This design was run with a modified .lib file in place of the original IHP SG13G2 PDK's. Gate delays, capacitances and power were changed (see the excerpt below), so these are not the results of the original IHP SG13G2. The PDK's .lef, .gds and wire RC files are unchanged.

[config.mk]
export PLATFORM = ihp-sg13g2
export DESIGN_NAME = mmio_sig_unit_flat
export DESIGN_NICKNAME = d
export VERILOG_FILES = /design/src/rtl/mmio_sig_unit_if.sv /design/src/rtl/mmio_sig_unit.sv /design/src/flat_wrapper.sv
export SDC_FILE = /design/constraint.sdc
export NUM_CORES = 1
export LEC_CHECK = 0
export BUFFER_PORTS_ARGS = -buffer_cell sg13g2_buf_4
export CAP_MARGIN = 20
export CORE_ASPECT_RATIO = 1.4
export CORE_MARGIN = 18
export CORE_UTILIZATION = 40
export CTS_CLUSTER_DIAMETER = 60
export DETAILED_ROUTE_END_ITERATION = 10
export HOLD_SLACK_MARGIN = 0.05
export LIB_FILES = /design/modified/sg13g2_stdcell_typ_1p20V_25C.lib
export PLACE_DENSITY = 0.68
export SYNTH_ARGS = -nofsm -noshare
export SYNTH_HDL_FRONTEND = slang
export SYNTH_SLANG_ARGS = --single-unit
[constraint.sdc]
create_clock -name sysclk -period 2.95 [get_ports sysclk]
set_clock_uncertainty 0.2 [all_clocks]
set_input_delay 0.4425 -clock sysclk [delete_from_list [all_inputs] [get_ports sysclk]]
set_output_delay 0.4425 -clock sysclk [all_outputs]
set_load 0.1 [all_outputs]
[src/rtl/mmio_sig_unit_if.sv]
// Core store port plus signature stream and status of mmio_sig_unit.
// Latency: none (wires only). Backpressure: sig_ready from the consumer holds the stream head.
// Ports: master = core/test host side, slave = mmio_sig_unit.
//   dmem_wr_addr/dmem_wr_data/dmem_wr_en : core store (master -> slave)
//   mem_wr_en                            : main-memory write enable (slave -> master)
//   sig_valid/sig_data/sig_ready         : signature word stream
//   sig_count/overflow/halt_req/done     : status (slave -> master)
interface mmio_sig_unit_if #(
  parameter int FIFO_DEPTH = 8
) ();
  localparam int CW = $clog2(FIFO_DEPTH) + 1;

  logic [31:0]   dmem_wr_addr;
  logic [31:0]   dmem_wr_data;
  logic          dmem_wr_en;
  logic          mem_wr_en;
  logic          sig_valid;
  logic [31:0]   sig_data;
  logic          sig_ready;
  logic [CW-1:0] sig_count;
  logic          overflow;
  logic          halt_req;
  logic          done;

  modport master (
    output dmem_wr_addr, dmem_wr_data, dmem_wr_en, sig_ready,
    input  mem_wr_en, sig_valid, sig_data, sig_count, overflow, halt_req, done
  );

  modport slave (
    input  dmem_wr_addr, dmem_wr_data, dmem_wr_en, sig_ready,
    output mem_wr_en, sig_valid, sig_data, sig_count, overflow, halt_req, done
  );
endinterface

[src/rtl/mmio_sig_unit.sv]
// Test-host MMIO peripheral: splits core stores into memory writes, signature words and halt.
// Latency: mem_wr_en combinational; a signature word appears on sig_data one cycle after its store.
// Backpressure: sig_ready=0 holds the FIFO head; a push into a full FIFO with no pop is dropped
// and sets the sticky overflow flag.
// Ports: sysclk (clock), rst_in (sync active-high reset), bus (mmio_sig_unit_if.slave).
module mmio_sig_unit #(
  parameter int          FIFO_DEPTH = 8,
  parameter logic [31:0] SIG_ADDR   = 32'hF000_0004,
  parameter logic [31:0] HALT_ADDR  = 32'hCAFE_CAFE,
  parameter logic [31:0] HALT_DATA  = 32'hF000_0000
) (
  input logic            sysclk,
  input logic            rst_in,
  mmio_sig_unit_if.slave bus
);
  localparam int AW = $clog2(FIFO_DEPTH);
  localparam int CW = AW + 1;

  typedef enum logic [1:0] {
    ST_RUN   = 2'd0,
    ST_DRAIN = 2'd1,
    ST_DONE  = 2'd2
  } state_e;

  state_e        state_q,    state_d;
  logic [AW-1:0] wr_ptr_q,   wr_ptr_d;
  logic [AW-1:0] rd_ptr_q,   rd_ptr_d;
  logic [CW-1:0] count_q,    count_d;
  logic          overflow_q, overflow_d;
  logic [31:0]   mem_q [FIFO_DEPTH];

  logic push;
  logic pop;
  logic halt;
  logic full;
  logic wr_ok;

  always_comb begin
    push  = bus.dmem_wr_en && (bus.dmem_wr_addr == SIG_ADDR) && (state_q != ST_DONE);
    halt  = bus.dmem_wr_en && (bus.dmem_wr_addr == HALT_ADDR) && (bus.dmem_wr_data == HALT_DATA);
    pop   = (count_q != '0) && bus.sig_ready;
    full  = (count_q == CW'(FIFO_DEPTH));
    // A simultaneous pop frees the slot, so a push into a full FIFO still lands.
    wr_ok = push && (!full || pop);

    wr_ptr_d = wr_ok ? wr_ptr_q + 1'b1 : wr_ptr_q;
    rd_ptr_d = pop   ? rd_ptr_q + 1'b1 : rd_ptr_q;

    count_d = count_q;
    if (wr_ok && !pop) begin
      count_d = count_q + 1'b1;
    end else if (!wr_ok && pop) begin
      count_d = count_q - 1'b1;
    end

    overflow_d = overflow_q || (push && full && !pop);
  end

  // Halt handshake: DRAIN waits until the FIFO will be empty after this edge
  // with nothing new arriving; DONE is terminal until reset.
  always_comb begin
    state_d = state_q;
    case (state_q)
      ST_RUN: begin
        if (halt) state_d = ST_DRAIN;
      end
      ST_DRAIN: begin
        if (!push && ((count_q == '0) || ((count_q == CW'(1)) && pop))) begin
          state_d = ST_DONE;
        end
      end
      ST_DONE:  state_d = ST_DONE;
      default:  state_d = ST_RUN;
    endcase
  end

  always_ff @(posedge sysclk) begin
    if (rst_in) begin
      state_q    <= ST_RUN;
      wr_ptr_q   <= '0;
      rd_ptr_q   <= '0;
      count_q    <= '0;
      overflow_q <= 1'b0;
    end else begin
      state_q    <= state_d;
      wr_ptr_q   <= wr_ptr_d;
      rd_ptr_q   <= rd_ptr_d;
      count_q    <= count_d;
      overflow_q <= overflow_d;
    end
  end

  // Storage is not reset; sig_valid gates the stale contents.
  always_ff @(posedge sysclk) begin
    if (wr_ok) mem_q[wr_ptr_q] <= bus.dmem_wr_data;
  end

  assign bus.mem_wr_en = bus.dmem_wr_en && (bus.dmem_wr_addr[31:28] == 4'h0);
  assign bus.sig_valid = (count_q != '0);
  assign bus.sig_data  = mem_q[rd_ptr_q];
  assign bus.sig_count = count_q;
  assign bus.overflow  = overflow_q;
  assign bus.halt_req  = (state_q != ST_RUN);
  assign bus.done      = (state_q == ST_DONE);
endmodule
[src/flat_wrapper.sv]
// flat-port wrapper written by rule: the top's interface ports become plain ports
module mmio_sig_unit_flat 
#(
  parameter int          FIFO_DEPTH = 8,
  parameter logic [31:0] SIG_ADDR   = 32'hF000_0004,
  parameter logic [31:0] HALT_ADDR  = 32'hCAFE_CAFE,
  parameter logic [31:0] HALT_DATA  = 32'hF000_0000
)
  (sysclk, rst_in, bus_dmem_wr_addr, bus_dmem_wr_data, bus_dmem_wr_en, bus_sig_ready, bus_mem_wr_en, bus_sig_valid, bus_sig_data, bus_sig_count, bus_overflow, bus_halt_req, bus_done);
  mmio_sig_unit_if #(.FIFO_DEPTH(FIFO_DEPTH)) bus_i ();
  input logic sysclk;
  input logic rst_in;
  input wire logic [$bits(bus_i.dmem_wr_addr)-1:0] bus_dmem_wr_addr;
  input wire logic [$bits(bus_i.dmem_wr_data)-1:0] bus_dmem_wr_data;
  input wire logic [$bits(bus_i.dmem_wr_en)-1:0] bus_dmem_wr_en;
  input wire logic [$bits(bus_i.sig_ready)-1:0] bus_sig_ready;
  output wire logic [$bits(bus_i.mem_wr_en)-1:0] bus_mem_wr_en;
  output wire logic [$bits(bus_i.sig_valid)-1:0] bus_sig_valid;
  output wire logic [$bits(bus_i.sig_data)-1:0] bus_sig_data;
  output wire logic [$bits(bus_i.sig_count)-1:0] bus_sig_count;
  output wire logic [$bits(bus_i.overflow)-1:0] bus_overflow;
  output wire logic [$bits(bus_i.halt_req)-1:0] bus_halt_req;
  output wire logic [$bits(bus_i.done)-1:0] bus_done;
  assign bus_i.dmem_wr_addr = bus_dmem_wr_addr;
  assign bus_i.dmem_wr_data = bus_dmem_wr_data;
  assign bus_i.dmem_wr_en = bus_dmem_wr_en;
  assign bus_i.sig_ready = bus_sig_ready;
  assign bus_mem_wr_en = bus_i.mem_wr_en;
  assign bus_sig_valid = bus_i.sig_valid;
  assign bus_sig_data = bus_i.sig_data;
  assign bus_sig_count = bus_i.sig_count;
  assign bus_overflow = bus_i.overflow;
  assign bus_halt_req = bus_i.halt_req;
  assign bus_done = bus_i.done;
  mmio_sig_unit #(.FIFO_DEPTH(FIFO_DEPTH), .SIG_ADDR(SIG_ADDR), .HALT_ADDR(HALT_ADDR), .HALT_DATA(HALT_DATA)) u_core (.sysclk(sysclk), .rst_in(rst_in), .bus(bus_i));
endmodule
[ihp-sg13g2_excerpts/config.mk]
# Some lines of ihp-sg13g2/config.mk
# A value set with ?= is a default, which the design's own settings replace.
export DONT_USE_CELLS += \
sg13g2_lgcp_1 \
sg13g2_sighold \
sg13g2_slgcp_1 \
sg13g2_dfrbp_2
export IO_PLACER_V ?= Metal2
export IO_PLACER_H ?= Metal3
export MIN_ROUTING_LAYER    ?= Metal2
export MAX_ROUTING_LAYER    ?= Metal5
[ihp-sg13g2_excerpts/tech.lef]
# Some lines of ihp-sg13g2/lef/sg13g2_tech.lef
LAYER Metal2
  TYPE ROUTING ;
  DIRECTION VERTICAL ;
  PITCH 0.48 ;
  WIDTH 0.20 ;
END Metal2
LAYER Metal3
  TYPE ROUTING ;
  DIRECTION HORIZONTAL ;
  PITCH 0.42 ;
  WIDTH 0.20 ;
END Metal3
LAYER Metal4
  TYPE ROUTING ;
  DIRECTION VERTICAL ;
  PITCH 0.48 ;
  WIDTH 0.20 ;
END Metal4
LAYER Metal5
  TYPE ROUTING ;
  DIRECTION HORIZONTAL ;
  PITCH 0.42 ;
  WIDTH 0.20 ;
END Metal5
# Some lines of ihp-sg13g2/lef/sg13g2_stdcell.lef
SITE CoreSite
  CLASS CORE ;
  SIZE 0.48 BY 3.78 ;
END CoreSite
[ihp-sg13g2_excerpts/setRC.tcl]
# Some lines of ihp-sg13g2/setRC.tcl
# Resistance in kohm and capacitance in pF, per um of wire. Final timing uses extracted values instead.
set_layer_rc -layer Metal2 -resistance 2.53519E-03 -capacitance 1.69121E-04
set_layer_rc -layer Metal3 -resistance 1.54329E-03 -capacitance 1.82832E-04
set_layer_rc -layer Metal4 -resistance 6.31424E-04 -capacitance 1.66454E-04
set_layer_rc -layer Metal5 -resistance 6.84051E-04 -capacitance 8.57431E-05
set_wire_rc -signal -resistance 2.07259E-03 -capacitance 1.73072E-04
set_wire_rc -clock -resistance 2.48603E-03 -capacitance 1.44812E-04
[ihp-sg13g2_excerpts/modified/cells.lib]
/* Modified .lib (not the original IHP SG13G2 values) */
/* Excerpt of the modified library that the flow read. Cells: for some kinds of gate, the type with
   the most total area after synthesis (run 1). Some cells of the worst setup path after synthesis
   (run 1) are included. Some of that path's arcs have their delay table, with only the index points
   near the path's slews and loads. Where several tables fit an arc's edges, the slowest sets its
   delay; tables that set no delay on this path are left out. Further tables are examples, with
   their first few index points only. Everything else is left out. */
/* /design/modified/sg13g2_stdcell_typ_1p20V_25C.lib (modified) */
library (sg13g2_stdcell_typ_1p20V_25C) {
  delay_model : table_lookup;
  capacitive_load_unit (1,pf);
  leakage_power_unit : "1pW";
  time_unit : "1ns";
  voltage_unit : "1V";
  nom_voltage : 1.2;
  power_lut_template (POWER_7x7ds1) {
    variable_1 : input_transition_time;
    variable_2 : total_output_net_capacitance;
  }
  lu_table_template (TIMING_DELAY_7x7ds1) {
    variable_1 : input_net_transition;
    variable_2 : total_output_net_capacitance;
  }
  power_lut_template (passive_POWER_7x1ds1) {
    variable_1 : input_transition_time;
  }
  cell (sg13g2_a21oi_1) {
    area : 9.072;
    cell_leakage_power : 72.1205;
    pin (Y) {
      direction : "output";
      function : "!((A1*A2)+B1)";
      max_capacitance : 0.3;
      timing () {
        related_pin : "A1";
        timing_sense : negative_unate;
        timing_type : combinational;
        cell_rise (TIMING_DELAY_7x7ds1) {
          index_1 ("0.0186, 0.0966, 0.174");
          index_2 ("0.001, 0.0234");
          values ( \
            "0.0961659, 0.366341", \
            "0.148928, 0.432882", \
            "0.17781, 0.488827" \
          );
        }
      }
    }
    pin (A1) {
      direction : "input";
      capacitance : 0.00370712;
    }
    pin (A2) {
      direction : "input";
      capacitance : 0.00375087;
    }
    pin (B1) {
      direction : "input";
      capacitance : 0.0035403;
    }
  }
  cell (sg13g2_and4_1) {
    area : 14.5152;
    cell_leakage_power : 59.2445;
    pin (X) {
      direction : "output";
      function : "(A*B*C*D)";
      max_capacitance : 0.3;
      timing () {
        related_pin : "A";
        timing_sense : positive_unate;
        timing_type : combinational;
        cell_rise (TIMING_DELAY_7x7ds1) {
          index_1 ("0.0186, 0.0966, 0.174");
          index_2 ("0.001, 0.0234");
          values ( \
            "0.153607, 0.265478", \
            "0.194211, 0.307008", \
            "0.227374, 0.341408" \
          );
        }
      }
    }
    pin (A) {
      direction : "input";
      capacitance : 0.00241717;
    }
    pin (B) {
      direction : "input";
      capacitance : 0.00254571;
    }
    pin (C) {
      direction : "input";
      capacitance : 0.00254101;
    }
    pin (D) {
      direction : "input";
      capacitance : 0.00254913;
    }
  }
  cell (sg13g2_buf_1) {
    area : 7.2576;
    pin (X) {
      direction : "output";
      function : "A";
      max_capacitance : 0.3;
      timing () {
        related_pin : "A";
        timing_sense : positive_unate;
        timing_type : combinational;
        cell_rise (TIMING_DELAY_7x7ds1) {
          index_1 ("0.0186, 0.0966, 0.174, 0.3294, 0.6408");
          index_2 ("0.0234, 0.039, 0.0648, 0.108, 0.18");
          values ( \
            "0.126847, 0.17478, 0.253901, 0.386066, 0.60634", \
            "0.164151, 0.212163, 0.291159, 0.423526, 0.643694", \
            "0.187857, 0.235777, 0.314907, 0.447097, 0.667598", \
            "0.222974, 0.270805, 0.349577, 0.481612, 0.701899", \
            "0.273909, 0.321329, 0.400001, 0.531545, 0.751692" \
          );
        }
      }
    }
    pin (A) {
      direction : "input";
      capacitance : 0.00242183;
    }
  }
  cell (sg13g2_buf_16) {
    area : 45.36;
    cell_leakage_power : 1011.33;
    pin (X) {
      direction : "output";
      function : "A";
      max_capacitance : 4.8;
      internal_power () {
        related_pin : "A";
        rise_power (POWER_7x7ds1) {
          index_1 ("0.0186, 0.0966");
          index_2 ("0.001, 0.3744");
          values ( \
            "0.0710501, 0.0790669", \
            "0.0699328, 0.0754972" \
          );
        }
      }
    }
    pin (A) {
      direction : "input";
      capacitance : 0.0182434;
    }
  }
  cell (sg13g2_dfrbpq_1) {
    area : 48.9888;
    cell_leakage_power : 260.363;
    pin (Q) {
      direction : "output";
      function : "IQ";
      max_capacitance : 0.3;
      timing () {
        related_pin : "CLK";
        timing_sense : non_unate;
        timing_type : rising_edge;
        cell_rise (TIMING_DELAY_7x7ds1) {
          index_1 ("0.0186, 0.0966, 0.174");
          index_2 ("0.001, 0.0234");
          values ( \
            "0.165691, 0.234849", \
            "0.205516, 0.275284", \
            "0.232725, 0.302365" \
          );
        }
      }
    }
    pin (CLK) {
      direction : "input";
      capacitance : 0.00382216;
      internal_power () {
        rise_power (passive_POWER_7x1ds1) {
          index_1 ("0.0186, 0.0966");
          values ( \
            "0.0125934, 0.012153" \
          );
        }
      }
    }
    pin (D) {
      direction : "input";
      capacitance : 0.00195908;
    }
    pin (RESET_B) {
      direction : "input";
      capacitance : 0.00701959;
    }
    ff (IQ,IQN) {
      clear : "RESET_B'";
      clocked_on : "CLK";
      next_state : "D";
    }
  }
  cell (sg13g2_inv_1) {
    area : 5.4432;
    cell_leakage_power : 27.7214;
    pin (Y) {
      direction : "output";
      function : "!(A)";
      max_capacitance : 0.3;
      timing () {
        related_pin : "A";
        timing_sense : negative_unate;
        timing_type : combinational;
        cell_rise (TIMING_DELAY_7x7ds1) {
          index_1 ("0.0186, 0.0966");
          index_2 ("0.001, 0.0234");
          values ( \
            "0.0287906, 0.118856", \
            "0.0557668, 0.178331" \
          );
        }
      }
    }
    pin (A) {
      direction : "input";
      capacitance : 0.00309685;
    }
  }
  cell (sg13g2_mux2_1) {
    area : 18.144;
    cell_leakage_power : 110.853;
    pin (X) {
      direction : "output";
      function : "(!S*A0)+(S*A1)";
      max_capacitance : 0.3;
      timing () {
        related_pin : "A1";
        timing_sense : positive_unate;
        timing_type : combinational;
        cell_fall (TIMING_DELAY_7x7ds1) {
          index_1 ("0.0966, 0.174");
          index_2 ("0.0648, 0.108");
          values ( \
            "0.586314, 0.774171", \
            "0.638629, 0.826693" \
          );
        }
      }
      internal_power () {
        related_pin : "S";
        rise_power (POWER_7x7ds1) {
          index_1 ("0.0186, 0.0966");
          index_2 ("0.001, 0.0234, 0.039");
          values ( \
            "0.0115275, 0.0120109, 0.0120458", \
            "0.0114115, 0.0118703, 0.0119445" \
          );
        }
      }
    }
    pin (A0) {
      direction : "input";
      capacitance : 0.00322544;
    }
    pin (A1) {
      direction : "input";
      capacitance : 0.00334615;
    }
    pin (S) {
      direction : "input";
      capacitance : 0.00585836;
    }
  }
  cell (sg13g2_mux4_1) {
    area : 38.1024;
    pin (X) {
      direction : "output";
      function : "(A0*(!S0*!S1))+(A1*(S0*!S1))+(A2*(!S0*S1))+(A3*(S0*S1))";
      max_capacitance : 0.3;
      timing () {
        related_pin : "S0";
        timing_sense : negative_unate;
        timing_type : combinational;
        when : "(A2 * !A3 * S1)";
        cell_fall (TIMING_DELAY_7x7ds1) {
          index_1 ("0.174, 0.3294, 0.6408, 1.263");
          index_2 ("0.001, 0.0234");
          values ( \
            "0.506386, 0.66378", \
            "0.578854, 0.735875", \
            "0.68712, 0.844664", \
            "0.844327, 1.00292" \
          );
        }
      }
    }
    pin (A0) {
      direction : "input";
      capacitance : 0.00322758;
    }
    pin (A1) {
      direction : "input";
      capacitance : 0.0032013;
    }
    pin (A2) {
      direction : "input";
      capacitance : 0.00322602;
    }
    pin (A3) {
      direction : "input";
      capacitance : 0.00329766;
    }
    pin (S0) {
      direction : "input";
      capacitance : 0.00956858;
    }
    pin (S1) {
      direction : "input";
      capacitance : 0.00582094;
    }
  }
  cell (sg13g2_nand4_1) {
    area : 10.8864;
    cell_leakage_power : 38.4602;
    pin (Y) {
      direction : "output";
      function : "!(A*B*C*D)";
      max_capacitance : 0.3;
      timing () {
        related_pin : "A";
        timing_sense : negative_unate;
        timing_type : combinational;
        cell_rise (TIMING_DELAY_7x7ds1) {
          index_1 ("0.0186, 0.0966");
          index_2 ("0.001, 0.0234, 0.039");
          values ( \
            "0.0433345, 0.144296, 0.213043", \
            "0.0835152, 0.213057, 0.283879" \
          );
        }
      }
    }
    pin (A) {
      direction : "input";
      capacitance : 0.00396202;
    }
    pin (B) {
      direction : "input";
      capacitance : 0.00415427;
    }
    pin (C) {
      direction : "input";
      capacitance : 0.00418012;
    }
    pin (D) {
      direction : "input";
      capacitance : 0.00413909;
    }
  }
  cell (sg13g2_nor4_1) {
    area : 10.8864;
    cell_leakage_power : 71.8285;
    pin (Y) {
      direction : "output";
      function : "!(A+B+C+D)";
      max_capacitance : 0.3;
      timing () {
        related_pin : "A";
        timing_sense : negative_unate;
        timing_type : combinational;
        cell_rise (TIMING_DELAY_7x7ds1) {
          index_1 ("0.0186, 0.0966");
          index_2 ("0.001, 0.0234");
          values ( \
            "0.144838, 0.478252", \
            "0.176451, 0.510841" \
          );
        }
      }
    }
    pin (A) {
      direction : "input";
      capacitance : 0.00316595;
    }
    pin (B) {
      direction : "input";
      capacitance : 0.00318318;
    }
    pin (C) {
      direction : "input";
      capacitance : 0.00315067;
    }
    pin (D) {
      direction : "input";
      capacitance : 0.00300255;
    }
  }
  cell (sg13g2_o21ai_1) {
    area : 9.072;
    cell_leakage_power : 70.9184;
    pin (Y) {
      direction : "output";
      function : "!((A1+A2)*B1)";
      max_capacitance : 0.3;
      timing () {
        related_pin : "A1";
        timing_sense : negative_unate;
        timing_type : combinational;
        cell_rise (TIMING_DELAY_7x7ds1) {
          index_1 ("0.0186, 0.0966");
          index_2 ("0.001, 0.0234");
          values ( \
            "0.0761993, 0.254935", \
            "0.108697, 0.291876" \
          );
        }
      }
    }
    pin (A1) {
      direction : "input";
      capacitance : 0.00364127;
    }
    pin (A2) {
      direction : "input";
      capacitance : 0.00360785;
    }
    pin (B1) {
      direction : "input";
      capacitance : 0.0034664;
    }
  }
  cell (sg13g2_or4_1) {
    area : 14.5152;
    cell_leakage_power : 70.7421;
    pin (X) {
      direction : "output";
      function : "(A+B+C+D)";
      max_capacitance : 0.3;
      timing () {
        related_pin : "A";
        timing_sense : positive_unate;
        timing_type : combinational;
        cell_rise (TIMING_DELAY_7x7ds1) {
          index_1 ("0.0186, 0.0966");
          index_2 ("0.001, 0.0234");
          values ( \
            "0.087815, 0.178348", \
            "0.143819, 0.234153" \
          );
        }
      }
    }
    pin (A) {
      direction : "input";
      capacitance : 0.00346772;
    }
    pin (B) {
      direction : "input";
      capacitance : 0.00334618;
    }
    pin (C) {
      direction : "input";
      capacitance : 0.00330228;
    }
    pin (D) {
      direction : "input";
      capacitance : 0.00319227;
    }
  }
  cell (sg13g2_tiehi) {
    area : 7.2576;
    cell_leakage_power : 30.1944;
    pin (L_HI) {
      direction : "output";
      function : "1";
    }
  }
  cell (sg13g2_xnor2_1) {
    area : 14.5152;
    cell_leakage_power : 87.6452;
    pin (Y) {
      direction : "output";
      function : "!(A^B)";
      max_capacitance : 0.3;
      timing () {
        related_pin : "A";
        timing_sense : non_unate;
        timing_type : combinational;
        cell_rise (TIMING_DELAY_7x7ds1) {
          index_1 ("0.0186, 0.0966");
          index_2 ("0.001, 0.0234");
          values ( \
            "0.0652753, 0.223698", \
            "0.0983254, 0.2623" \
          );
        }
      }
    }
    pin (A) {
      direction : "input";
      capacitance : 0.00668993;
    }
    pin (B) {
      direction : "input";
      capacitance : 0.00605509;
    }
  }
}
Results with the modified .lib:
Word level (Yosys, flattened, before mapping). Memories as Yosys holds them, arrays and structs flattened. A register that Yosys moved wholly into a read port is not among the register bits. Cells that the tools add are included. Widths: inputs -> output; s select.

$add $sub $neg: 4. Reduce and logical (&&, ||, !) cells: 27. Multiplexer cells: 9. Equal/unequal tests: 10.

Operator list (number): $eq 32x32->1 const B (3); $logic_and 1x1->1 (13); $logic_not 4->1 (2); $mux 4 (2); $add 3x1->3 const B (2); $mux 3 (2); $pmux 2 s3 (1); $add 4x1->4 const B (1); $eq 4x1->1 const B (1); $eq 4x4->1 const B (1); $logic_not 1->1 (4); $mux 2 (2); $ne 2x1->1 const B (2); $reduce_bool 2->1 (2); $reduce_bool 4->1 (1); $sub 4x1->4 const B (1); $logic_or 1x1->1 (3); $eq 2x1->1 const B (1); $eq 2x2->1 const B (1); $logic_not 2->1 (1); $mux 1 (2); $ne 2x2->1 const B (1); $reduce_and 2->1 (1).

Logic and storage cells: 56. Memories kept: 1. RAM bits: 256. Flip-flop bits (word level): 13.

Memories: u_core.mem_q (words 8, width 32, read ports 1, clocked after Yosys merged registers in 1, write ports 1, RTL line mmio_sig_unit.sv:30) `logic [31:0] mem_q [FIFO_DEPTH];`.

Logic depth before layout (Yosys ltp). Gate-level depths: netlist (run 1).

Depth after elaboration: 8. Depth in mapped cells: 9.

Worst setup path after synthesis (run 1). No wires, ideal clock.

Path kind: reg-to-output. From: register (tool-made name). To: output port bus_sig_data[0]. Path slack: 0.014 ns. Arrival time: 2.293 ns. Buffers on the path: 2. Data required time: 2.308 ns. Stages on the path, launching flop included: 5. Cell sequence: dfrbpq_1 > buf_1 > buf_1 > mux4_1 > mux2_1.

RTL lines: to (decl) (RTL line flat_wrapper.sv:19) `output wire logic [$bits(bus_i.sig_data)-1:0] bus_sig_data;`.

Use of the excerpt's cells after synthesis (run 1).
Instances and area: dfrbpq_1 (number 272, area of all instances 13325.0 sq um); mux2_1 (number 284, area of all instances 5152.9 sq um); mux4_1 (number 64, area of all instances 2438.6 sq um); buf_16 (number 9, area of all instances 408.2 sq um); buf_1 (number 55, area of all instances 399.2 sq um); nor4_1 (number 15, area of all instances 163.3 sq um); nand4_1 (number 13, area of all instances 141.5 sq um); inv_1 (number 14, area of all instances 76.2 sq um); a21oi_1 (number 7, area of all instances 63.5 sq um); xnor2_1 (number 4, area of all instances 58.1 sq um); and4_1 (number 2, area of all instances 29.0 sq um); or4_1 (number 2, area of all instances 29.0 sq um); o21ai_1 (number 2, area of all instances 18.1 sq um); tiehi (number 1, area of all instances 7.3 sq um); types not in the excerpt (20) (number 97, area of all instances 1266.5 sq um); all cells (number 841, area of all instances 23576.3 sq um).

Worst setup path after synthesis (run 1), arc by arc. No wires, ideal clock.

Path kind: reg-to-output. Launch clock arrival: 0.0000 ns.

Arcs: dfrbpq_1 (pins CLK->Q, edges rise->rise, input transition 0.0000 ns, fanout 1, load capacitance 0.0024 pF, cell delay 0.1607 ns, arrival at the output 0.1607 ns); buf_1 (pins A->X, edges rise->rise, input transition 0.0241 ns, fanout 10, load capacitance 0.0603 pF, cell delay 0.2428 ns, arrival at the output 0.4035 ns); buf_1 (pins A->X, edges rise->rise, input transition 0.2780 ns, fanout 10, load capacitance 0.1140 pF, cell delay 0.4887 ns, arrival at the output 0.8922 ns); mux4_1 (pins S0->X, edges rise->fall, input transition 0.5169 ns, fanout 1, load capacitance 0.0033 pF, cell delay 0.6602 ns, arrival at the output 1.5524 ns); mux2_1 (pins A1->X, edges fall->fall, input transition 0.0985 ns, fanout 1, load capacitance 0.1000 pF, cell delay 0.7407 ns, arrival at the output 2.2930 ns).

Arrival time: 2.2930 ns. Data required time: 2.3075 ns. Path slack: 0.0145 ns.

Results with the modified .lib:
==> flow_metrics.py, run 1 <==
metrics = {
    "status": {
        "outcome": "finished clean",
    },
    "timing": {
        "finalMaxSlewViolations": 0,
        "setup-tns-final_ps": 0,
        "setup_viol": 0,
        "period_needed_ps": 2754,
        "worst_slew_pin_slew_ps": 397.6,
        "drv_fanout": 0,
        "finalCritPeriodShare": 0.9334,
        "hold_viol_final": 0,
        "relSlewSlack": 0.8414,
        "fmax_mhz": 363.2,
        "rsz0062_at_grt": "false",
    },
    "clocking": {
        "cts_hold_buffers": 0,
        "cts_tree": "built",
        "post_cts_resized": 1,
        "numCtsBuffers": 44,
        "insertion_delay_ps": 300,
        "cts-root-buf": "buf_16",
        "htreeDepth": 3,
        "clk_transition_reported_paths_ps": 30,
        "cts_setup_buffers": 0,
        "clkSinkCount": 272,
        "clock_path_buffers": 3,
    },
    "place": {
        "gp_congestion": 0.5529,
        "io_buffers": 108,
        "hpwl_mm": 32.55,
        "dp.cells": 1252,
        "dpl_cell_area_mm2": 0.02735,
    },
    "critical_path": {
        "setup.worst_path.end_class": "output port",
        "regToRegSetupSlack_ps": 220,
        "start_kind": "flop",
        "path_cells": "buf_2 -> mux4_1 -> mux2_1 -> buf_4",
        "arrival_ps": 2110,
        "crit_family": "multiplexers",
        "path_max_fanout": 8,
        "crit_type": "reg2out",
        "path_buf_inv": 2,
        "worst_path_largest_cell_delay_ps": 610,
        "crit_required_ps": 2310,
        "slowest_stage": "mux4_1",
    },
    "routing": {
        "routed-via-count": 7486,
        "drt_iter0_drc": 248,
        "ant_nets": 0,
        "drtPass1Iterations": 4,
        "route.detailed.drc": 0,
        "routedWlPerCell_um": 32.74,
        "wl_mm": 42.72,
        "vias_per_cell": 5.736,
    },
    "final_layout": {
        "antennaDiodeCount": 0,
        "finalNetCount": 1366,
        "synthToLayoutAreaGrowth_pct": 25.82,
        "drive_above_1_share": 0.1778,
        "final_common_cell": "mux2_1",
        "design_area_mm2": 0.02966,
        "mostFrequentLayoutCells": "284 x mux2_1, 272 x tiehi, 271 x dfrbpq_1",
        "nFillCells": 2963,
        "finalNonFillerCells": 1305,
    },
    "synthesis": {
        "syn_avg_cell_area_um2": 28.03,
        "ys_warn_count": 1,
        "synthCells": 841,
        "yosysUniqueCellTypes": 34,
        "yosysSeqAreaShare": 0.5652,
        "synth_ff_type": "dfrbpq_1",
        "syn-cell-area_mm2": 0.02358,
        "ys_seq_elements": 272,
    },
    "power_and_ir_drop": {
        "sw_frac_of_total": 0.1703,
        "leakagePower_uw": 1.069,
        "p_int_uw": 8457,
        "seq_power_share": 0.566,
        "p_sw_uw": 1736,
        "power_frac_comb": 0.066,
        "ir_drop_mv": 3.654,
        "power_frac_clock": 0.368,
        "pwr_density_cell_mw_per_mm2": 343.6,
    },
    "floorplanning": {
        "core_mm2": 0.05797,
        "rows": 75,
        "die_w_um": 241.2,
        "io_pins": 109,
        "taps": 0,
        "floorplan.initialDensity": 0.4067,
        "fp.dieH_um": 323.3,
        "dieArea_mm2": 0.07797,
    },
    "global_routing": {
        "grt_pass1_wl_mm": 64.84,
        "antenna_found_initial": 0,
        "overflow": 0,
        "grt_max_degree": 9,
        "grt_usage": 0.07366,
        "grt_pass1_vias": 8523,
    },
    "flow_run": {
        "max_cap_violations": 0,
    },
    "hold_path": {
        "min_path_type": "in2reg",
    },
}
stage by stage:
stage               hold WS [ps]  power, µW  utilization  setup WS, ps
finish                     100.2      10190       0.5117         196.5
global route               64.06      10400       0.5117         3.442
CTS                        61.33      10230       0.5117         112.7
detailed placement         192.2       6494       0.4718        -123.2
global placement           177.4       6491       0.4718        -80.57
floorplan                  157.2       6304            -         14.48
power groups by stage:
| stage | Combinational (µW) | Clock, µW | Sequential, µW |
|---|---|---|---|
| after global routing | 723 | 3910 | 5770 |
| after floorplan | 436 | 0 | 5870 |
| final | 677 | 3750 | 5770 |
| after global placement | 671 | 0 | 5820 |
| after detailed placement | 675 | 0 | 5820 |
| after CTS | 676 | 3780 | 5770 |
worst register-to-register path, stage delays in order (launching register included):
cell      delay, ps
dfrbpq_1        210
nand2b_2        210
nand3_1         240
nor3_2          210
nand3_1         180
buf_1           190
nor4_2          350
buf_4           310
buf_1           150
mux2_1          340
synthesized netlist by cell type, drive strengths merged (3+ instances only):
| cell | n | area share |
|---|---|---|
| a21o | 3 | 0.0016 |
| nand3 | 4 | 0.0015 |
| nand2b | 5 | 0.0022 |
| nand3b | 3 | 0.0016 |
| nor4 | 19 | 0.011 |
| buf | 90 | 0.055 |
| mux4 | 64 | 0.10 |
| dfrbpq | 272 | 0.57 |
| mux2 | 290 | 0.22 |
| a21oi | 7 | 0.0027 |
| nand2 | 6 | 0.0018 |
| nand4 | 13 | 0.0060 |
| nor3 | 9 | 0.0041 |
| nor2 | 17 | 0.0052 |
| inv | 14 | 0.0032 |
| nor2b | 7 | 0.0027 |
| xnor2 | 4 | 0.0025 |
metal layers:
metal	vias to the layer above	track usage	wire length (µm)
Metal2	3390	0.1904	24260
Metal4	0	0	339
Metal5	-	0	0
Metal3	59	0.1126	18120
Metal1	4037	-	-
registers in the layout (all words and copies together), names as in the netlist, named ones only:
register,flops
u_core.bus.sig_count,4
u_core.rd_ptr_q,3
u_core.state_q,2
u_core.bus.overflow,1
u_core.mem_q,256
u_core.wr_ptr_q,3
final timing paths:
| kind | startpoint | depth (start not counted) | to |
|---|---|---|---|
| max | flop | 4 | bus_sig_data[17] |
| max reg2reg | u_core.state_q[0]$_SDFFE_PP0P_ | 9 | u_core.mem_q[1][8]$_DFFE_PP_ |
| min | rst_in | 2 | u_core.bus.overflow$_SDFF_PP0_ |
| min reg2reg | u_core.rd_ptr_q[1]$_SDFFE_PP0P_ | 2 | flop |
cells by family after synthesis:
family                 count (synthesis)  share of synthesized area
multiplexers                         354                     0.3271
flip-flops                           272                     0.5652
buffers and inverters                104                    0.05826
AND/OR/NAND/NOR                       93                    0.04102
AO/OA/AOI/OAI                         12                   0.005079
XOR/XNOR                               5                   0.003078
other                                  1                  0.0003078
area by class of cell:
| type | count | area, µm² | area share |
|---|---|---|---|
| multi-input cells | 464 | 8871 | 0.2990 |
| flip-flops and latches | 272 | 13330 | 0.4493 |
| inverters | 14 | 76.20 | 0.002569 |
| clock buffers | 53 | 2312 | 0.07793 |
| tie cells | 272 | 1974 | 0.06655 |
| repair buffers | 230 | 3104 | 0.1047 |
(Power assumes the default switching activity.)
==> run 2: changes to the inputs <==
--- a/config.mk
+++ b/config.mk
@@ -9,12 +9,12 @@
 export CAP_MARGIN = 20
 export CORE_ASPECT_RATIO = 1.4
 export CORE_MARGIN = 18
-export CORE_UTILIZATION = 40
+export CORE_UTILIZATION = 54
 export CTS_CLUSTER_DIAMETER = 60
 export DETAILED_ROUTE_END_ITERATION = 10
 export HOLD_SLACK_MARGIN = 0.05
 export LIB_FILES = /design/modified/sg13g2_stdcell_typ_1p20V_25C.lib
-export PLACE_DENSITY = 0.68
+export PLACE_DENSITY = 0.85
 export SYNTH_ARGS = -nofsm -noshare
 export SYNTH_HDL_FRONTEND = slang
 export SYNTH_SLANG_ARGS = --single-unit
Results with the modified .lib:
==> flow_metrics.py, run 2 (synthesized netlist as in run 1, its figures left out) <==
metrics = {
    "final_layout": {
        "design_area_mm2": 0.02910,
        "fin_util": 0.6724,
        "finalNetCount": 1363,
        "top_register": "u_core.mem_q",
        "mostFrequentLayoutCells": "284 x mux2_1, 272 x dfrbpq_1, 272 x tiehi",
        "drive_above_1_share": 0.1709,
        "synthToLayoutAreaGrowth_pct": 23.44,
        "antennaDiodeCount": 0,
        "largest_reg_flops": 256,
        "nFillCells": 1826,
        "seq_area_mm2": 0.01333,
        "multi_input_comb_area_mm2": 0.008871,
        "final_common_cell": "mux2_1",
    },
    "place": {
        "gp_congestion": 0.5657,
        "hpwl_mm": 31.89,
        "io_buffers": 108,
        "place_ws_ps": -25.23,
        "dpl_cell_area_mm2": 0.02706,
    },
    "global_routing": {
        "grt_pass1_wl_mm": 64.61,
        "grt_usage": 0.09420,
        "overflow": 0,
        "antenna_found_initial": 0,
        "grt_pass1_vias": 8575,
        "grt_max_degree": 9,
    },
    "clocking": {
        "clk_transition_reported_paths_ps": 30,
        "insertion_delay_ps": 350,
        "clkSinkCount": 272,
        "cts_tree": "built",
        "htreeDepth": 3,
        "cts-root-buf": "buf_8",
        "clock_path_buffers": 3,
        "numCtsBuffers": 43,
        "cts_setup_buffers": 0,
    },
    "status": {
        "outcome": "finished clean",
    },
    "timing": {
        "fmax_mhz": 355.0,
        "rsz0062_at_grt": "false",
        "hold_viol_final": 0,
        "worst_slew_pin_slew_ps": 391.8,
        "relSlewSlack": 0.8437,
        "setup_viol": 0,
        "drv_fanout": 0,
        "layout_setup_ws_ps": 132.7,
        "finalCritPeriodShare": 0.9550,
        "period_needed_ps": 2817,
        "setup-tns-final_ps": 0,
        "finalMaxSlewViolations": 0,
    },
    "flow_run": {
        "max_cap_violations": 0,
    },
    "routing": {
        "route.detailed.drc": 0,
        "routedWlPerCell_um": 32.71,
        "drt_iter0_drc": 315,
        "drtPass1Iterations": 4,
        "vias_per_cell": 5.882,
        "ant_nets": 0,
        "wl_mm": 42.49,
        "routed-via-count": 7641,
    },
    "floorplanning": {
        "taps": 0,
        "floorplan.initialDensity": 0.5447,
        "die_w_um": 212.6,
        "io_pins": 109,
        "fp.dieH_um": 283.2,
        "rows": 65,
        "dieArea_mm2": 0.06021,
        "core_mm2": 0.04328,
    },
    "hold_path": {
        "min_path_type": "reg2reg",
        "hp-start": "u_core.rd_ptr_q[2]$_SDFFE_PP0P_",
    },
    "critical_path": {
        "start_kind": "flop",
        "arrival_ps": 2170,
        "path_max_fanout": 8,
        "crit_type": "reg2out",
        "reg2reg_from": "u_core.state_q[0]$_SDFFE_PP0P_",
        "crit_required_ps": 2310,
        "setup.worst_path.end_class": "output port",
    },
    "power_and_ir_drop": {
        "leakagePower_uw": 0.6008,
        "ir_drop_mv": 6.551,
        "pwr_density_cell_mw_per_mm2": 337.7,
    },
}
-- run 2: cell types whose count changed in the layout (fill, tap and decap cells not counted), sizes merged --
cell and delta:
dlygate4sd3 +1, buf -7
-- run 2: critical path, cell delays in order (launching register included) --
cell and delay, ps:
dfrbpq_1 230, buf_8 140, buf_1 330, mux4_1 630, mux2_1 300, buf_4 190
-- run 2: path summary, 6_finish.rpt --
| kind | endpoint | slack, ps | cells after the start |
|---|---|---|---|
| hold reg to reg | u_core.rd_ptr_q[2]$_SDFFE_PP0P_ | 200 | 2 |
| setup reg to reg | u_core.mem_q[0][1]$_DFFE_PP_ | 330 | 8 |
| hold / removal | u_core.rd_ptr_q[2]$_SDFFE_PP0P_ | 200 | 2 |
| setup / recovery | bus_sig_data[23] | 130 | 5 |
-- run 2: layer usage --
layer,track usage,wire length [µm]
Metal4,0,520
Metal2,0.2515,24670
Metal5,0,49
Metal3,0.1372,17250
-- run 2: metrics by stage --
step	std cells	power [µW]	hold slack, ps
3_3_place_gp	1249	6482	172.1
2_1_floorplan	1112	6304	157.2
4_1_cts	1299	9836	199.8
5_1_grt	1299	10010	226.5
6_report	1299	9827	202.6
3_5_place_dp	1249	6489	192.8
-- run 2: area by class of cell --
type / instances / share of cell area
flip-flops and latches: 272 / 0.4579
multi-input cells: 464 / 0.3048
repair buffers: 228 / 0.09726
clock buffers: 49 / 0.06964
tie cells: 272 / 0.06783
inverters: 14 / 0.002618
-- run 2: timing repair --
item | 4_1_cts | 5_1_grt
resized for setup | 0 | 1
hold endpoints to repair | 1 | 0
setup endpoints to repair | 0 | 4
hold buffers | 1 | 0
-- run 2: power by group --
part | internal [µW] | switching [µW]
combinational | 295 | 385
clock | 2120 | 1260
sequential | 5730 | 31.5
==> run 3: changes to the inputs <==
--- a/config.mk
+++ b/config.mk
@@ -7,7 +7,6 @@
 export LEC_CHECK = 0
 export BUFFER_PORTS_ARGS = -buffer_cell sg13g2_buf_4
 export CAP_MARGIN = 20
-export CORE_ASPECT_RATIO = 1.4
 export CORE_MARGIN = 18
 export CORE_UTILIZATION = 54
 export CTS_CLUSTER_DIAMETER = 60
==> constraint.sdc (replaced) <==
create_clock -name sysclk -period 2.95 [get_ports sysclk]
set_clock_uncertainty 0.2 [all_clocks]
set_input_delay 0.295 -clock sysclk [delete_from_list [all_inputs] [get_ports sysclk]]
set_output_delay 0.295 -clock sysclk [all_outputs]
set_load 0.1 [all_outputs]
Results with the modified .lib:
==> flow_metrics.py, run 3 (synthesized netlist as in run 1, its figures left out) <==
metrics = {
    "place": {
        "gp_congestion": 0.5468,
        "hpwl_mm": 31.90,
        "io_buffers": 108,
        "dpl_cell_area_mm2": 0.02695,
    },
    "floorplanning": {
        "fp.dieH_um": 245.0,
        "floorplan.initialDensity": 0.5444,
        "core_mm2": 0.04331,
        "die_w_um": 245.0,
        "dieArea_mm2": 0.06000,
        "taps": 0,
        "rows": 55,
        "io_pins": 109,
    },
    "status": {
        "outcome": "finished clean",
    },
    "routing": {
        "wl_metal4_um": 354,
        "routed-via-count": 7667,
        "wl_metal2_mm": 23.82,
        "vias_per_cell": 5.902,
        "ant_nets": 0,
        "routedWlPerCell_um": 32.74,
        "drtPass1Iterations": 4,
        "drt_iter0_drc": 335,
        "wl_metal3_mm": 18.35,
        "wl_mm": 42.53,
        "route.detailed.drc": 0,
    },
    "final_layout": {
        "top_register": "u_core.mem_q",
        "finalNetCount": 1359,
        "antennaDiodeCount": 0,
        "synthToLayoutAreaGrowth_pct": 23.43,
        "drive_above_1_share": 0.1763,
        "final_common_cell": "mux2_1",
        "design_area_mm2": 0.02910,
        "largest_reg_flops": 256,
        "mostFrequentLayoutCells": "284 x mux2_1, 272 x tiehi, 271 x dfrbpq_1",
    },
    "timing": {
        "period_needed_ps": 2754,
        "setup_viol": 0,
        "hold_viol_final": 0,
        "finalCritPeriodShare": 0.9334,
        "rsz0062_at_grt": "false",
        "fmax_mhz": 363.2,
        "drv_fanout": 0,
        "finalMaxSlewViolations": 0,
        "worst_slew_pin_slew_ps": 393.1,
        "relSlewSlack": 0.8432,
    },
    "clocking": {
        "cts-root-buf": "buf_8",
        "clk_transition_reported_paths_ps": 30,
        "clkSinkCount": 272,
        "htreeDepth": 3,
        "insertion_delay_ps": 360,
        "numCtsBuffers": 45,
        "clock_path_buffers": 3,
        "cts_tree": "built",
    },
    "critical_path": {
        "path_buf_inv": 3,
        "arrival_ps": 2260,
        "path_max_fanout": 8,
        "crit_required_ps": 2460,
        "start_kind": "flop",
        "crit_type": "reg2out",
        "crit_family": "multiplexers",
        "crit_path_frequent_cell": "buf_4",
        "worst_path_largest_cell_delay_ps": 600,
        "path_cells": "buf_4 -> buf_4 -> mux4_1 -> mux2_1 -> buf_4",
        "slowest_stage": "mux4_1",
        "setup.worst_path.end_class": "output port",
    },
    "flow_run": {
        "max_cap_violations": 0,
    },
    "global_routing": {
        "antenna_found_initial": 0,
        "grt_max_degree": 9,
        "grt_pass1_wl_mm": 65.12,
        "overflow": 0,
        "grt_usage": 0.09361,
        "grt_pass1_vias": 8556,
    },
    "power_and_ir_drop": {
        "ir_drop_mv": 12.18,
        "pwr_density_cell_mw_per_mm2": 341.0,
        "leakagePower_uw": 0.6013,
        "p_total_uw": 9922,
    },
    "hold_path": {
        "min_path_type": "reg2reg",
    },
}
## run 3: changes by cell type in the layout (fill, tap and decap cells not counted), sizes merged
cell / change
buf: -2
inv: +2
## run 3: where the power goes
group | internal [µW] | switching [µW]
Clock | 2200 | 1290
Combinational | 288 | 382
Sequential | 5730 | 31.2
## run 3: area by class of cell
| class | instances | area (µm²) |
|---|---|---|
| tie | 272 | 1974 |
| sequential | 272 | 13330 |
| timing repair buffer | 222 | 2727 |
| clock buffer | 53 | 2103 |
| clock inverter | 2 | 21.77 |
| multi-input combinational | 464 | 8871 |
| fill | 1820 | 14210 |
| inverter | 14 | 76.20 |
## run 3: repair_timing
action                                  4_1_cts  5_1_grt
resized for setup                             1        1
endpoints found under the setup margin        1        2
hold buffers                                  1        0
setup buffers                                 0        0
pin swaps                                     0        0
endpoints found under the hold margin         7        0
## run 3: metrics by stage
stage,setup WS [ps],TNS (ps),instances,util,hold slack [ps]
4_1_cts,32.75,0,1299,0.6718,200.2
5_1_grt,59.92,0,1299,0.6719,222.1
6_report,196.4,0,1299,0.6719,200.2
2_1_floorplan,162.0,0,1112,-,157.2
3_5_place_dp,-92.92,-2555,1243,0.6223,185.2
3_3_place_gp,-79.78,-2933,1243,0.6223,173.9
## run 3: layer usage
layer	vias to the layer above	global-route usage	share of wire
Metal5	-	0	0
Metal4	0	0	0.0083
Metal3	68	0.1456	0.43
Metal2	3584	0.2389	0.56
Metal1	4015	-	-
## run 3: final timing paths
path	startpoint	end	slack, ps	cells after the start
hold reg to reg	u_core.rd_ptr_q[2]$_SDFFE_PP0P_	u_core.rd_ptr_q[2]$_SDFFE_PP0P_	200	2
hold / removal	u_core.rd_ptr_q[2]$_SDFFE_PP0P_	u_core.rd_ptr_q[2]$_SDFFE_PP0P_	200	2
setup / recovery	flop	bus_sig_data[16]	200	5
setup reg to reg	u_core.state_q[0]$_SDFFE_PP0P_	u_core.mem_q[4][18]$_DFFE_PP_	300	8
## run 3: worst reg2reg max path: stages (launching register included)
cell and delay (ps):
dfrbpq_1 210, nand2b_2 210, nand3_1 240, nand3b_1 300, buf_1 210, nor4_1 290, buf_2 220, buf_2 210
mux2_1 410
